==> src/rtl/uart_buffers_gen2.sv <==
// uart_buffers_gen2: UART TX/RX character FIFOs with status, trigger level and sticky overrun.
// Optional character timeout is built when UART_BUF_RX_TIMEOUT_EN is defined.
module uart_buffers_gen2 #(
  parameter int DEPTH = 16,
  parameter int DATA_W = 8,
  localparam int CW = $clog2(DEPTH) + 1
) (
  input  logic              pclk,
  input  logic              preset,
  input  logic              fifoen,
  input  logic              txclr,
  input  logic              rxclr,
  input  logic [1:0]        rxfiftl,
  input  logic              thr_wr_en,
  input  logic [DATA_W-1:0] pwdata,
  input  logic              tsr_load,
  output logic [DATA_W-1:0] tx_data,
  output logic              tx_full,
  output logic              tx_empty,
  output logic [CW-1:0]     tx_count,
  input  logic              receive_done,
  input  logic [DATA_W-1:0] rsr_data,
  input  logic              parity_error,
  input  logic              frame_error,
  input  logic              uart_break,
  input  logic              rbr_rd_en,
  output logic [DATA_W+2:0] rbr,
  output logic              rx_full,
  output logic              rx_empty,
  output logic [CW-1:0]     rx_count,
  output logic              dr,
  output logic              rx_trig,
  input  logic              lsr_rd,
  output logic              overrun,
  output logic              rx_err,
  input  logic              char_tick,
  output logic              rx_timeout
);
  localparam int AW = $clog2(DEPTH);
  localparam int EW = DATA_W + 3;
  logic [DATA_W-1:0] tx_mem [DEPTH];
  logic [EW-1:0]     rx_mem [DEPTH];
  logic [AW-1:0] tx_wp_q, tx_wp_d, tx_rp_q, tx_rp_d, rx_wp_q, rx_wp_d, rx_rp_q, rx_rp_d;
  logic [CW-1:0] tx_cnt_q, tx_cnt_d, rx_cnt_q, rx_cnt_d, err_q, err_d, cap, lvl;
  logic fifoen_q, ovr_q, ovr_d;
  logic tx_clr, rx_clr, tx_push, tx_pop, rx_push, rx_pop, rx_ovf;
  logic [EW-1:0] rx_in;
  // a mode switch flushes both FIFOs so capacity never drops below occupancy
  assign tx_clr = txclr | (fifoen ^ fifoen_q);
  assign rx_clr = rxclr | (fifoen ^ fifoen_q);
  assign cap = fifoen ? CW'(DEPTH) : CW'(1);
  assign lvl = !fifoen ? CW'(1) :
               rxfiftl == 2'd0 ? CW'(1) :
               rxfiftl == 2'd1 ? CW'(DEPTH / 4) :
               rxfiftl == 2'd2 ? CW'(DEPTH / 2) : CW'(DEPTH - 2);
  assign tx_empty = tx_cnt_q == '0;
  assign tx_full  = tx_cnt_q == cap;
  assign rx_empty = rx_cnt_q == '0;
  assign rx_full  = rx_cnt_q == cap;
  assign tx_pop  = tsr_load & ~tx_empty;
  assign tx_push = thr_wr_en & (~tx_full | tx_pop);
  assign rx_pop  = rbr_rd_en & ~rx_empty;
  assign rx_push = receive_done & (~rx_full | rx_pop);
  assign rx_ovf  = receive_done & rx_full & ~rx_pop;
  assign rx_in   = {uart_break, frame_error, parity_error, rsr_data};
  assign tx_data  = tx_empty ? '0 : tx_mem[tx_rp_q];
  assign rbr      = rx_empty ? '0 : rx_mem[rx_rp_q];
  assign tx_count = tx_cnt_q;
  assign rx_count = rx_cnt_q;
  assign dr       = ~rx_empty;
  assign rx_trig  = rx_cnt_q >= lvl;
  assign overrun  = ovr_q;
  assign rx_err   = err_q != '0;
  always_comb begin
    tx_wp_d  = tx_clr ? '0 : tx_wp_q + AW'(tx_push);
    tx_rp_d  = tx_clr ? '0 : tx_rp_q + AW'(tx_pop);
    tx_cnt_d = tx_clr ? '0 : tx_cnt_q + CW'(tx_push) - CW'(tx_pop);
    rx_wp_d  = rx_clr ? '0 : rx_wp_q + AW'(rx_push);
    rx_rp_d  = rx_clr ? '0 : rx_rp_q + AW'(rx_pop);
    rx_cnt_d = rx_clr ? '0 : rx_cnt_q + CW'(rx_push) - CW'(rx_pop);
    err_d    = rx_clr ? '0 : err_q + CW'(rx_push & |rx_in[EW-1:DATA_W]) - CW'(rx_pop & |rbr[EW-1:DATA_W]);
    ovr_d    = rx_ovf | (ovr_q & ~lsr_rd);
  end
  always_ff @(posedge pclk) begin
    if (tx_push) tx_mem[tx_wp_q] <= pwdata;
    if (rx_push) rx_mem[rx_wp_q] <= rx_in;
  end
  always_ff @(posedge pclk or posedge preset) begin
    if (preset) begin
      tx_wp_q  <= '0;
      tx_rp_q  <= '0;
      tx_cnt_q <= '0;
      rx_wp_q  <= '0;
      rx_rp_q  <= '0;
      rx_cnt_q <= '0;
      err_q    <= '0;
      ovr_q    <= 1'b0;
      fifoen_q <= 1'b0;
    end else begin
      tx_wp_q  <= tx_wp_d;
      tx_rp_q  <= tx_rp_d;
      tx_cnt_q <= tx_cnt_d;
      rx_wp_q  <= rx_wp_d;
      rx_rp_q  <= rx_rp_d;
      rx_cnt_q <= rx_cnt_d;
      err_q    <= err_d;
      ovr_q    <= ovr_d;
      fifoen_q <= fifoen;
    end
  end
`ifdef UART_BUF_RX_TIMEOUT_EN
  logic [2:0] to_q, to_d;
  always_comb
    to_d = (receive_done | rbr_rd_en | rx_clr | rx_empty) ? 3'd0 :
           (char_tick && to_q != 3'd4) ? to_q + 3'd1 : to_q;
  always_ff @(posedge pclk or posedge preset) begin
    if (preset) to_q <= 3'd0;
    else to_q <= to_d;
  end
  assign rx_timeout = to_q == 3'd4;
`else
  logic unused_char_tick;
  assign unused_char_tick = char_tick;
  assign rx_timeout = 1'b0;
`endif
endmodule

==> config.mk <==
export PLATFORM = ihp-sg13g2
export DESIGN_NAME = uart_buffers_gen2
export DESIGN_NICKNAME = d
export VERILOG_FILES = /design/src/rtl/uart_buffers_gen2.sv
export SDC_FILE = /design/constraint.sdc
export NUM_CORES = 1
export LEC_CHECK = 0
export ABC_AREA = 1
export BUFFER_PORTS_ARGS = -buffer_cell sg13g2_buf_2
export CAP_MARGIN = 20
export CORE_ASPECT_RATIO = 1.1
export CORE_MARGIN = 24
export CORE_UTILIZATION = 45
export DETAILED_ROUTE_END_ITERATION = 7
export PLACE_DENSITY_LB_ADDON = 0.1
export SYNTH_ARGS = -nofsm -noshare
export SYNTH_HDL_FRONTEND = slang
export SYNTH_SLANG_ARGS = --single-unit
export TNS_END_PERCENT = 5
==> constraint.sdc <==
create_clock -name pclk -period 1.55 [get_ports pclk]
set_clock_uncertainty 0.2 [all_clocks]
set_input_delay 0.0775 -clock pclk [delete_from_list [all_inputs] [get_ports pclk]]
set_output_delay 0.0775 -clock pclk [all_outputs]
set_load 0.1 [all_outputs]
Yosys cells after proc, flatten, opt, wreduce, memory -nomap -nowiden
Memories as Yosys holds them, arrays and structs flattened. Index checks and enable logic that the tools add are counted.

Register bits after elaboration: 33. RAM bits: 304. Output and inout bits: 38. Logic and storage cells: 71. Memories: 2.

Memory list: rx_mem (words 16, bits a word 11, rd ports 1, clocked after memory_dff 0, wr ports 1, RTL line 42) `logic [EW-1:0] rx_mem [DEPTH];`; tx_mem (words 16, bits a word 8, rd ports 1, clocked after memory_dff 0, wr ports 1, RTL line 41) `logic [DATA_W-1:0] tx_mem [DEPTH];`.

Add/subtract/negate cells: 10. $lt $le $gt $ge: 1. Equality and inequality tests: 4. Muxes and demuxes: 18. Bitwise operators: 21. Reduce and logical (&&, ||, !) cells: 6.

Operators with widths (count): 4-bit 2-to-1 mux (7); 5-bit 2-to-1 mux (4); 4-bit by 1-bit adder with 4-bit output (4); 5-bit by 1-bit adder with 5-bit output (3); 5-bit by 1-bit subtractor with 5-bit output (3); 11-bit 2-to-1 mux (1); 5-bit equality test (2); 5-bit logical NOT (2); 1-bit bitwise AND (9); 8-bit 2-to-1 mux (1); 1-bit inverter (6); 3-bit OR reduction (2); 5-bit by 4-bit >= comparator with 1-bit output (1); 1-bit bitwise OR (5); 5-bit nonzero test (1); 1-bit 2-to-1 mux (4); 3-bit 2-to-1 mux (1); 2-bit by 1-bit equality test with 1-bit output, second input constant (1); 2-bit equality test, second input constant (1); 2-bit logical NOT (1); 1-bit XOR (1).

Logic depth before layout (Yosys ltp)
Gate-level depths: netlist of the first run.

Depth after elaboration: 9. Gate-level depth with buffers: 18. Mapped depth without buffers: 16.

Worst setup path after synthesis of the first run
OpenSTA, ideal clock, no wires.

Path type: reg-to-reg. From: register rx_cnt_q[0] (netlist: rx_count[0]). To: register err_q[3]. Library setup time: 0.118 ns. Arrival time: 2.242 ns. Required time: 1.232 ns. Slack: -1.010 ns. Stages on the path, launching flop included: 12. Buffers on the path: 0. Period minus slack after synthesis: 2.560 ns. Path through: dfrbpq_1 > inv_1 > nand3_1 > a21oi_1 > a21oi_2 > nand2_2 > nand3_1 > a21oi_2 > nand3_1 > nand2_1 > nand2b_1 > nor2b_2.

Elaborated cells on any way between the ends: 14. Those cells by class: add/sub (2); eq/ne (1); mux (2); bitwise (7); reduce/logical (2).

RTL lines: from (decl) (RTL line 44) `logic [CW-1:0] tx_cnt_q, tx_cnt_d, rx_cnt_q, rx_cnt_d, err_q, err_d, cap, lvl;`; from (signal assigned) (RTL line 105) `rx_cnt_q <= rx_cnt_d;`; 5-bit equality test (RTL line 59) `assign rx_full = rx_cnt_q == cap;`; net rx_full (RTL line 28) `output logic rx_full,`; 1-bit inverter (RTL line 63) `assign rx_push = receive_done & (~rx_full | rx_pop);`; 1-bit bitwise OR (RTL line 63); 1-bit bitwise AND (RTL line 63); 1-bit bitwise AND (RTL line 81) `err_d = rx_clr ? '0 : err_q + CW'(rx_push & |rx_in[EW-1:DATA_W]) - CW'(rx_pop & |rbr[EW-1:DATA_W]);`; 5-bit by 1-bit adder with 5-bit output (RTL line 81); 5-bit by 1-bit subtractor with 5-bit output (RTL line 81); 5-bit 2-to-1 mux (RTL line 81); net err_d[3] (RTL line 44); to (signal assigned) (RTL line 106) `err_q <= err_d;`; to (decl) (RTL line 44).

The timed path passes the listed nets, and every way through them passes these cells.

Final worst setup path of the first run
From: register rx_rp_q[2]. To: register err_q[3].

Longest elaborated chain between the ends: 6.

RTL lines: from (decl) (RTL line 43) `logic [AW-1:0] tx_wp_q, tx_wp_d, tx_rp_q, tx_rp_d, rx_wp_q, rx_wp_d, rx_rp_q, rx_rp_d;`; from (signal assigned) (RTL line 104) `rx_rp_q <= rx_rp_d;`; memory 16 x 11 bit; 11-bit 2-to-1 mux (RTL line 67) `assign rbr = rx_empty ? '0 : rx_mem[rx_rp_q];`; 3-bit OR reduction (RTL line 81); 1-bit bitwise AND (RTL line 81); 5-bit by 1-bit subtractor with 5-bit output (RTL line 81); 5-bit 2-to-1 mux (RTL line 81); net err_d[3] (RTL line 44).

The timed path passes the listed nets, and every way through them passes these cells.

==> run summary, run 1 <==
Clk Latency, worst-skew pair: 0.33 ns
Largest delay share family, worst path: simple AND/OR/NAND/NOR gates
min cycle time layout: 1.979 ns
DP HPWL: 50.52 mm
crit path max fanout: 8
Core Util, Final: 0.6233
Slowest Stage Delay on Critical Path: 0.19 ns
Avg Inst Size Synth: 15.52 µm²
Antenna diodes: 0
Pwr per Cell Area: 557.6 nW/µm²
Yosys reg bits: 337
critical path endpoint category: flip-flop
Overflow after GRT: 0
Pleak: 1870 nW
core box area: 66210 µm²
Fin. Hold Viols: 0
part of the cycle the worst path needs: 1.277
Residual DRC: 0
proportion of layout cells with a drive suffix above 1: 0.2021
pins over their fanout limit: 0
GRT Util Overall: 0.09124
WS Path Type: reg2reg
vias in the first global route: 14942
failing checks: negative setup slack
Critical Path Source: rx_rp_q[2]
Die Y: 319.5 µm
GR Util Metal4: 0.0009463
Die Area: 94200 µm²
fmax: 505.3 MHz
Mapped Area: 30160 µm²
Worst-path clk slew: 0.03 ns
total CTS buffers: 52
Starting DRT DRC Count: 862
first-pass GRT wire length: 101.2 mm
Metal3 global-route usage: 0.1324
Most common cell on crit path: nand3_1
Seq/Total Area, Yosys: 0.5474
I/O pins: 70
Crit-path slowest cell: dfrbpq_2
worst min-delay path category: in2reg
Clock Tree Root: buf_8
via-per-instance ratio: 5.660
# Taps: 0
maximum root-to-sink buffer count: 3
Initial DRT Pass Iterations: 5
final wirelength: 66.34 mm
worst-margin pin slew: 0.3799 ns
GR Util Metal2: 0.2421
antenna violations before repair: 0
via count: 15068
wire per inst: 24.92 µm
critical-path cell list: buf_1 -> buf_8 -> buf_8 -> nor2_1 -> nor3_2 -> nand3b_1 -> nor2b_2 -> nor2_2 -> nand3_1 -> nand3_1 -> buf_4 -> nand2_2 -> nand2_2 -> nand3_1 -> nand2_1 -> nand2b_1 -> nor2b_2
initial core utilization: 0.4554
GPL Wtd Cong: 0.4801
peak supply drop: 8.454 mV
Slew headroom: 0.8485
Die X: 294.8 µm
status: finished, violations left
clock tree from TritonCTS: built
Synth Instances: 1943
FP Rows: 71
Layout Nets: 2689
Detail Route Antenna Nets: 0
Worst EP required: 1.56 ns
worst path arrival time: 1.99 ns
PortBufs: 67
PnR worst setup slack: -0.4291 ns
CP Launch Type: flip-flop
Final Setup Violations: 187
worst r2r src: rx_rp_q[2]
CP Buf/Inv Count: 4
Synth cell types: 34
CTS H-tree lvls: 3
fin. max-slew vios: 0
RSZ-0062 raised after global routing: true
dpl cell area: 36380 µm²
hold_sp: rbr_rd_en
GRT Max-Usage Layer: Metal2
MaxCap Viol Count: 0
largest net degree at the start of global routing: 9
clock sinks: 337
Yosys Warn Count: 1
Area Growth Syn to Fin: 36.85%
Final Instance Area: 41270 µm²
==> area by class of cell <==
cell class,instances,area [µm²]
fillers,3402,24940
flip-flops and latches,337,16540
multi-input cells,1281,11610
repair buffers,506,7446
clock buffers,58,2435
tie cells,305,2214
inverters,174,1022
clock inverters,1,5.443
==> layout by cell type (no fill, tap or decap), types with 82 or more instances in the layout <==
cell type	synthesis	final
o21ai_1	444	444
dfrbpq_1	337	321
inv_1	167	158
buf_2	21	129
buf_16	1	82
nand2_1	380	329
tiehi	1	304
buf_1	109	165
a21oi_1	159	138
nand3_1	84	84
buf_8	14	112
==> kinds of logic (layout without fill, tap and decap cells) <==
group,Yosys count,in the layout,share of synthesized area
AND/OR/NAND/NOR,612,612,0.1624
flip-flops,337,337,0.5474
XOR/XNOR,8,8,0.003851
AO/OA/AOI/OAI,661,661,0.2062
other,2,305,0.0004813
buffers and inverters,323,739,0.07960
==> where the power goes <==
group	internal (mW)	total [mW]	switching [mW]
Combinational	1.18	2.88	1.70
Sequential	12.3	12.5	0.170
Clock	4.99	7.61	2.62
==> through the flow <==
stage / instances / hold WS [ns] / worst slack (ns) / power (mW) / TNS, ns
3_3_place_gp: 2558 / 0.006988 / -0.2971 / 15.23 / -21.82
6_report: 2662 / 0.05906 / -0.4291 / 23.01 / -21.37
3_5_place_dp: 2558 / 0.006314 / -0.3440 / 15.26 / -25.79
4_1_cts: 2651 / 0.02485 / -0.4587 / 22.99 / -24.01
5_1_grt: 2662 / 0.03506 / -0.5371 / 23.67 / -48.67
2_1_floorplan: 2246 / -0.09027 / -0.4750 / 14.16 / -116.13
==> per-layer routing <==
metal / wire length [µm] / part of all wire
Metal5: 52 / 0.00078
Metal4: 2330 / 0.035
Metal3: 26090 / 0.39
Metal2: 37860 / 0.57
==> cells in the mapped netlist (all sizes together) <==
| library cell | count | area share |
|---|---|---|
| dfrbpq | 337 | 0.55 |
| nand4 | 5 | 0.0018 |
| a221oi | 4 | 0.0019 |
| nand3 | 84 | 0.025 |
| a21oi | 163 | 0.050 |
| nor3 | 30 | 0.010 |
| and2 | 10 | 0.0030 |
| a21o | 48 | 0.020 |
| nand3b | 3 | 0.0013 |
| and3 | 1 | 0.00042 |
| nor2b | 9 | 0.0028 |
| inv | 174 | 0.033 |
| tiehi | 1 | 0.00024 |
| o21ai | 444 | 0.13 |
| xor2 | 3 | 0.0014 |
| nor2 | 62 | 0.016 |
| xnor2 | 5 | 0.0024 |
| buf | 149 | 0.047 |
| nand2b | 9 | 0.0027 |
| a22oi | 2 | 0.00072 |
| nand2 | 399 | 0.098 |
| tielo | 1 | 0.00024 |
==> registers in the layout, indices dropped and copies added, names as in the netlist <==
signal,count
rx_mem,176
tx_mem,128
err_q,5
rx_count,5
tx_count,5
rx_rp_q,4
rx_wp_q,4
tx_rp_q,4
tx_wp_q,4
fifoen_q,1
overrun,1
==> what timing repair did <==
item,in CTS,in global routing
setup buffers,10,15
endpoints found under the hold margin,167,0
endpoints found under the setup margin,235,341
pin swaps,48,61
hold buffers,28,0
cloned,0,0
resized for setup,171,150
==> path summary, 6_finish.rpt <==
kind,end,slack [ns],depth (start not counted)
max,err_q[3],-0.43,17
min,rx_wp_q[0],0.06,7
max reg2reg,err_q[3],-0.43,17
min reg2reg,tx_mem[1][3],0.08,2
max in group asynchronous,rx_rp_q[0],0.45,5
min in group asynchronous,tx_count[4],0.33,3
==> worst reg2reg max path: stages, from the launching register on <==
cell      delay [ns]
dfrbpq_2        0.19
buf_1           0.08
buf_8           0.08
buf_8           0.08
nor2_1          0.10
nor3_2          0.06
nand3b_1        0.11
nor2b_2         0.11
nor2_2          0.06
nand3_1         0.16
nand3_1         0.10
buf_4           0.12
nand2_2         0.06
nand2_2         0.05
nand3_1         0.11
nand2_1         0.05
nand2b_1        0.06
nor2b_2         0.08
No activity file was read; power rests on OpenSTA's default activity.
==> run 2, diff against run 1 <==
--- a/config.mk
+++ b/config.mk
@@ -12,7 +12,7 @@
 export CORE_MARGIN = 24
 export CORE_UTILIZATION = 45
 export DETAILED_ROUTE_END_ITERATION = 7
-export PLACE_DENSITY_LB_ADDON = 0.1
+export PLACE_DENSITY_LB_ADDON = 0.3
 export SYNTH_ARGS = -nofsm -noshare
 export SYNTH_HDL_FRONTEND = slang
 export SYNTH_SLANG_ARGS = --single-unit
==> run summary, run 2 (synthesis gave the netlist of run 1 again) <==
part of the cycle the worst path needs: 1.292 (+0.01532)
proportion of layout cells with a drive suffix above 1: 0.1763 (-0.02583)
via-per-instance ratio: 5.717 (+0.99%)
Pwr per Cell Area: 563.0 nW/µm² (+0.97%)
MaxCap Viol Count: 0 (unchanged)
RSZ-0062 raised after global routing: true
worst-margin pin slew: 0.3116 ns (-0.06824 ns)
Critical Path Source: rx_rp_q[2]
GRT Util Overall: 0.08978 (-0.001464)
Power Total: 22.96 mW (-0.24%)
I/O pins: 70 (unchanged)
via count: 15275 (+1.4%)
total CTS buffers: 52 (unchanged)
Starting DRT DRC Count: 890 (+3.2%)
status: finished, violations left
min cycle time layout: 2.003 ns (+0.02374 ns)
clock tree from TritonCTS: built
PortBufs: 67 (unchanged)
critical path endpoint category: flip-flop
multi-input logic area: 11450 µm² (-1.4%)
Pleak: 1894 nW (+1.3%)
Die Y: 319.5 µm (unchanged)
pre-CTS WS: -0.3528 ns (-0.008829 ns)
combinational share of power: 0.124 (about the same)
CTS H-tree lvls: 3 (unchanged)
DR WL Metal4: 3.061 mm (+31%)
setup TNS: -18.55 ns (+2.816 ns)
Detail Route Antenna Nets: 0 (unchanged)
Area Growth Syn to Fin: 35.21%
largest registers: rx_mem (176), tx_mem (128)
Die X: 294.8 µm (unchanged)
CP Launch Type: flip-flop
Antenna diodes: 0 (unchanged)
Slew headroom: 0.8757 (+0.02722)
crit path max fanout: 8 (unchanged)
Final Setup Violations: 183 (-2.1%)
FP Rows: 71 (unchanged)
commonest non-fill, non-tap cell in the layout: o21ai_1
Layout Nets: 2699 (+0.37%)
clock sinks: 337 (unchanged)
WS Path Type: reg2reg
Overflow after GRT: 0 (unchanged)
Fin. Hold Viols: 0 (unchanged)
commonest non-fill, non-tap cells in the layout: o21ai_1 (444), nand2_1 (362), dfrbpq_1 (323), tiehi (304), buf_1 (196)
worst min-delay path category: in2reg
fmax: 499.3 MHz (-1.2%)
final wirelength: 65.98 mm (-0.55%)
largest net degree at the start of global routing: 9 (unchanged)
Residual DRC: 0 (unchanged)
Largest register FFs: 176 (unchanged)
peak supply drop: 24.11 mV (+190%)
Pint: 18.49 mW (-0.16%)
GPL Wtd Cong: 0.4887 (+1.8%)
FF+latch area: 16530 µm² (about the same)
Clock Tree Root: buf_8
antenna violations before repair: 0 (unchanged)
Initial DRT Pass Iterations: 5 (unchanged)
failing checks: negative setup slack
Clk Latency, worst-skew pair: 0.32 ns (about the same)
Die Area: 94200 µm² (unchanged)
# Taps: 0 (unchanged)
uppermost layer routed: Metal5
Reg power frac: 0.545 (about the same)
vias in the first global route: 15098 (+1.0%)
PnR worst setup slack: -0.4529 ns (-0.02374 ns)
pins over their fanout limit: 0 (unchanged)
WL Metal3: 27.07 mm (+3.7%)
worst path arrival time: 2.01 ns (+0.02 ns)
core box area: 66210 µm² (unchanged)
first-pass GRT wire length: 101.3 mm (+0.11%)
Worst EP required: 1.56 ns (about the same)
maximum root-to-sink buffer count: 3 (unchanged)
worst r2r src: rx_rp_q[2]
Fillers: 3378 (-0.71%)
Metal2 WL: 35.79 mm (-5.5%)
hold_sp: fifoen
initial core utilization: 0.4554 (unchanged)
P_sw: 4.462 mW (-0.56%)
Worst-path clk slew: 0.03 ns (about the same)
wire per inst: 24.69 µm (-0.92%)
Top reg by flops: rx_mem
DP HPWL: 50.20 mm (-0.65%)
fin. max-slew vios: 0 (unchanged)
Net Sw Frac: 0.1944 (-0.0006284)
Clk pwr share: 0.331 (about the same)
run 2: path summary, 6_finish.rpt:
check / end / slack [ns] / depth (start not counted)
max: err_q[3] / -0.45 / 18
min in group asynchronous: overrun / 0.25 / 3
max in group asynchronous: tx_wp_q[1] / 0.45 / 5
max reg2reg: err_q[3] / -0.45 / 18
min reg2reg: rx_mem[5][4] / 0.09 / 2
min: tx_count[2] / 0.04 / 7
run 2: stage by stage:
step,hold slack (ns),util,cell area [µm²],instances
after CTS,0.01308,0.6101,40400,2668
after global placement,0.01785,0.5513,36500,2569
after detailed placement,0.02438,0.5517,36530,2573
after floorplan,-0.09027,-,32760,2246
final,0.03990,0.6158,40780,2672
after global routing,0.03829,0.6158,40780,2672
run 2: per-layer routing:
layer	vias to the layer above	GRT usage
Metal3	432	0.1344
Metal2	6964	0.2293
Metal5	-	0
Metal4	9	0.004732
Metal1	7870	-
run 2: final cells by class:
cell class	instances	share of cell area
Clock buffer	58	0.05972
Clock inverter	1	0.0001335
Inverter	174	0.02505
Multi-Input combinational cell	1281	0.2808
Sequential cell	337	0.4055
Tie cell	305	0.05429
Timing Repair Buffer	516	0.1745
run 2: power groups by stage:
| stage | Clock [mW] | Combinational [mW] | Sequential [mW] |
|---|---|---|---|
| CTS | 7.65 | 2.75 | 12.5 |
| finish | 7.59 | 2.84 | 12.5 |
| global placement | 0 | 2.60 | 12.6 |
| floorplan | 0 | 1.53 | 12.6 |
| global route | 7.94 | 3.05 | 12.6 |
| detailed placement | 0 | 2.64 | 12.6 |
run 2: what timing repair did:
action,in CTS,in global routing
resized for setup,141,74
pin swaps,53,47
endpoints found under the setup margin,248,342
hold buffers,28,0
setup buffers,11,7
endpoints found under the hold margin,181,0
run 2: worst max-delay path, stage by stage (launching register included):
cell	delay, ns
dfrbpq_2	0.19
buf_8	0.08
buf_8	0.08
buf_8	0.08
nand2_1	0.06
o21ai_1	0.06
nand2_1	0.08
nand3_1	0.06
nand2_2	0.06
nor2b_2	0.07
nor2_2	0.05
nand3_1	0.05
buf_4	0.11
nand3_1	0.16
a21oi_2	0.15
nand3_1	0.13
nand2_1	0.07
nand2b_1	0.07
nor2b_2	0.09
==> run 3, diff against run 2 <==
--- a/config.mk
+++ b/config.mk
@@ -9,7 +9,7 @@
 export BUFFER_PORTS_ARGS = -buffer_cell sg13g2_buf_2
 export CAP_MARGIN = 20
 export CORE_ASPECT_RATIO = 1.1
-export CORE_MARGIN = 24
+export CORE_MARGIN = 25
 export CORE_UTILIZATION = 45
 export DETAILED_ROUTE_END_ITERATION = 7
 export PLACE_DENSITY_LB_ADDON = 0.3
==> run summary, run 3 (synthesis gave the netlist of run 1 again) <==
CTS H-tree lvls: 3 (unchanged)
Pint: 18.56 mW (+0.38%)
fin. max-slew vios: 0 (unchanged)
Starting DRT DRC Count: 903 (+1.5%)
setup TNS: -20.31 ns (-1.758 ns)
Antenna diodes: 0 (unchanged)
Die Area: 95430 µm² (+1.3%)
clock tree from TritonCTS: built
Worst EP required: 1.56 ns (about the same)
worst path arrival time: 2.06 ns (+0.05 ns)
WL Metal3: 25.85 mm (-4.5%)
part of the cycle the worst path needs: 1.321 (+0.02851)
maximum root-to-sink buffer count: 3 (unchanged)
clock sinks: 337 (unchanged)
Final Setup Violations: 177 (-3.3%)
GRT Util Overall: 0.08773 (-0.002048)
first-pass GRT wire length: 101.0 mm (-0.28%)
Residual DRC: 0 (unchanged)
Die Y: 321.5 µm (+0.63%)
Worst-path clk slew: 0.03 ns (about the same)
Pwr per Cell Area: 561.0 nW/µm² (-0.35%)
RSZ-0062 raised after global routing: true
FP Rows: 71 (unchanged)
commonest non-fill, non-tap cells in the layout: o21ai_1 (444), nand2_1 (323), dfrbpq_1 (321), tiehi (304), buf_1 (194)
GPL Wtd Cong: 0.5012 (+2.6%)
core box area: 66090 µm² (-0.19%)
Clk Latency, worst-skew pair: 0.34 ns (+0.02 ns)
Fin. Hold Viols: 0 (unchanged)
DR WL Metal4: 2.744 mm (-10%)
vias in the first global route: 14952 (-0.97%)
Power Total: 23.06 mW (+0.45%)
WS Path Type: reg2reg
status: finished, violations left
pins over their fanout limit: 0 (unchanged)
wire per inst: 24.54 µm (-0.60%)
peak supply drop: 31.84 mV (+32%)
failing checks: negative setup slack
Slew headroom: 0.8482 (-0.02751)
Reg power frac: 0.543 (-0.002)
largest registers: rx_mem (176), tx_mem (128)
CP Launch Type: flip-flop
Post-Layout Cell Count: 2670 (-0.075%)
combinational share of power: 0.128 (+0.004)
Largest register FFs: 176 (unchanged)
# Taps: 0 (unchanged)
crit path max fanout: 6 (-2)
Clock Tree Root: buf_8
Top reg by flops: rx_mem
Detail Route Antenna Nets: 0 (unchanged)
largest net degree at the start of global routing: 9 (unchanged)
PnR worst setup slack: -0.4971 ns (-0.04419 ns)
antenna violations before repair: 0 (unchanged)
Die X: 296.8 µm (+0.68%)
Layout Nets: 2697 (-0.074%)
Clk pwr share: 0.329 (-0.002)
Overflow after GRT: 0 (unchanged)
min cycle time layout: 2.047 ns (+0.04419 ns)
commonest non-fill, non-tap cell in the layout: o21ai_1
via count: 15364 (+0.58%)
total CTS buffers: 52 (unchanged)
Pleak: 1882 nW (-0.67%)
initial core utilization: 0.4563 (+0.0008878)
I/O pins: 70 (unchanged)
proportion of layout cells with a drive suffix above 1: 0.1891 (+0.01287)
MaxCap Viol Count: 0 (unchanged)
Net Sw Frac: 0.1950 (+0.0005994)
worst min-delay path category: in2reg
PortBufs: 67 (unchanged)
DP Cell Count: 2568 (-0.19%)
Area Growth Syn to Fin: 36.30%
Metal2 WL: 36.92 mm (+3.2%)
fmax: 488.5 MHz (-2.2%)
Initial DRT Pass Iterations: 4 (-1)
critical path endpoint category: flip-flop
final wirelength: 65.53 mm (-0.67%)
DP HPWL: 48.96 mm (-2.5%)
via-per-instance ratio: 5.754 (+0.66%)
worst-margin pin slew: 0.3806 ns (+0.06897 ns)
P_sw: 4.496 mW (+0.76%)
-- run 3: layer usage --
layer	global-route usage	vias to the layer above	part of all wire
Metal1	-	7859	-
Metal3	0.1258	464	0.39
Metal4	0.00009001	4	0.042
Metal5	0	-	0.00026
Metal2	0.2373	7037	0.56
-- run 3: area by class of cell --
cell class	count	area (µm²)
flip-flops and latches	337	16540
clock buffers	58	2435
clock inverters	1	5.443
fillers	3312	24980
repair buffers	514	7341
inverters	174	1020
tie cells	305	2214
multi-input cells	1281	11550
-- run 3: power by group through the flow --
| stage | clock (mW) | sequential [mW] | combinational [mW] |
|---|---|---|---|
| 3_5_place_dp | 0 | 12.6 | 2.70 |
| 2_1_floorplan | 0 | 12.6 | 1.53 |
| 3_3_place_gp | 0 | 12.6 | 2.67 |
| 6_report | 7.60 | 12.5 | 2.94 |
| 4_1_cts | 7.64 | 12.5 | 2.83 |
| 5_1_grt | 7.97 | 12.5 | 3.16 |
-- run 3: critical path, stage by stage, from the launching register on --
cell and delay [ns]:
dfrbpq_2 0.19, buf_8 0.09, buf_8 0.08, buf_8 0.07
a21oi_1 0.08, o21ai_1 0.08, nand3_1 0.11, nor2b_2 0.11
nor2_2 0.06, nand3_1 0.19, nand3_1 0.11, buf_2 0.12
nand2_2 0.06, nand2_2 0.06, nand3_1 0.12, nand2_1 0.06
nand2b_1 0.06, nor2b_2 0.08
-- run 3: worst paths after layout --
check / end / startpoint / slack, ns / depth (start not counted)
max: err_q[3] / rx_rp_q[2] / -0.50 / 17
min: tx_wp_q[0] / fifoen / 0.06 / 8
max reg2reg: err_q[3] / rx_rp_q[2] / -0.50 / 17
min reg2reg: rx_mem[6][5] / rx_mem[6][5] / 0.09 / 2
max in group asynchronous: rx_count[0] / preset / 0.51 / 5
min in group asynchronous: tx_count[4] / preset / 0.14 / 3
-- run 3: repair_timing --
item,4_1_cts,5_1_grt
resized for setup,141,115
pin swaps,48,35
hold buffers,29,0
endpoints found under the hold margin,151,0
setup endpoints to repair,217,309
setup buffers,10,8
-- run 3: through the flow --
stage / util / area (µm²) / setup WS [ns] / hold slack [ns]
2_1_floorplan: - / 32760 / -0.4750 / -0.09027
3_3_place_gp: 0.5539 / 36600 / -0.2797 / 0.009163
3_5_place_dp: 0.5539 / 36600 / -0.3424 / 0.009355
4_1_cts: 0.6113 / 40400 / -0.3909 / 0.04979
5_1_grt: 0.6220 / 41100 / -0.6078 / 0.05302
6_report: 0.6220 / 41100 / -0.4971 / 0.05582
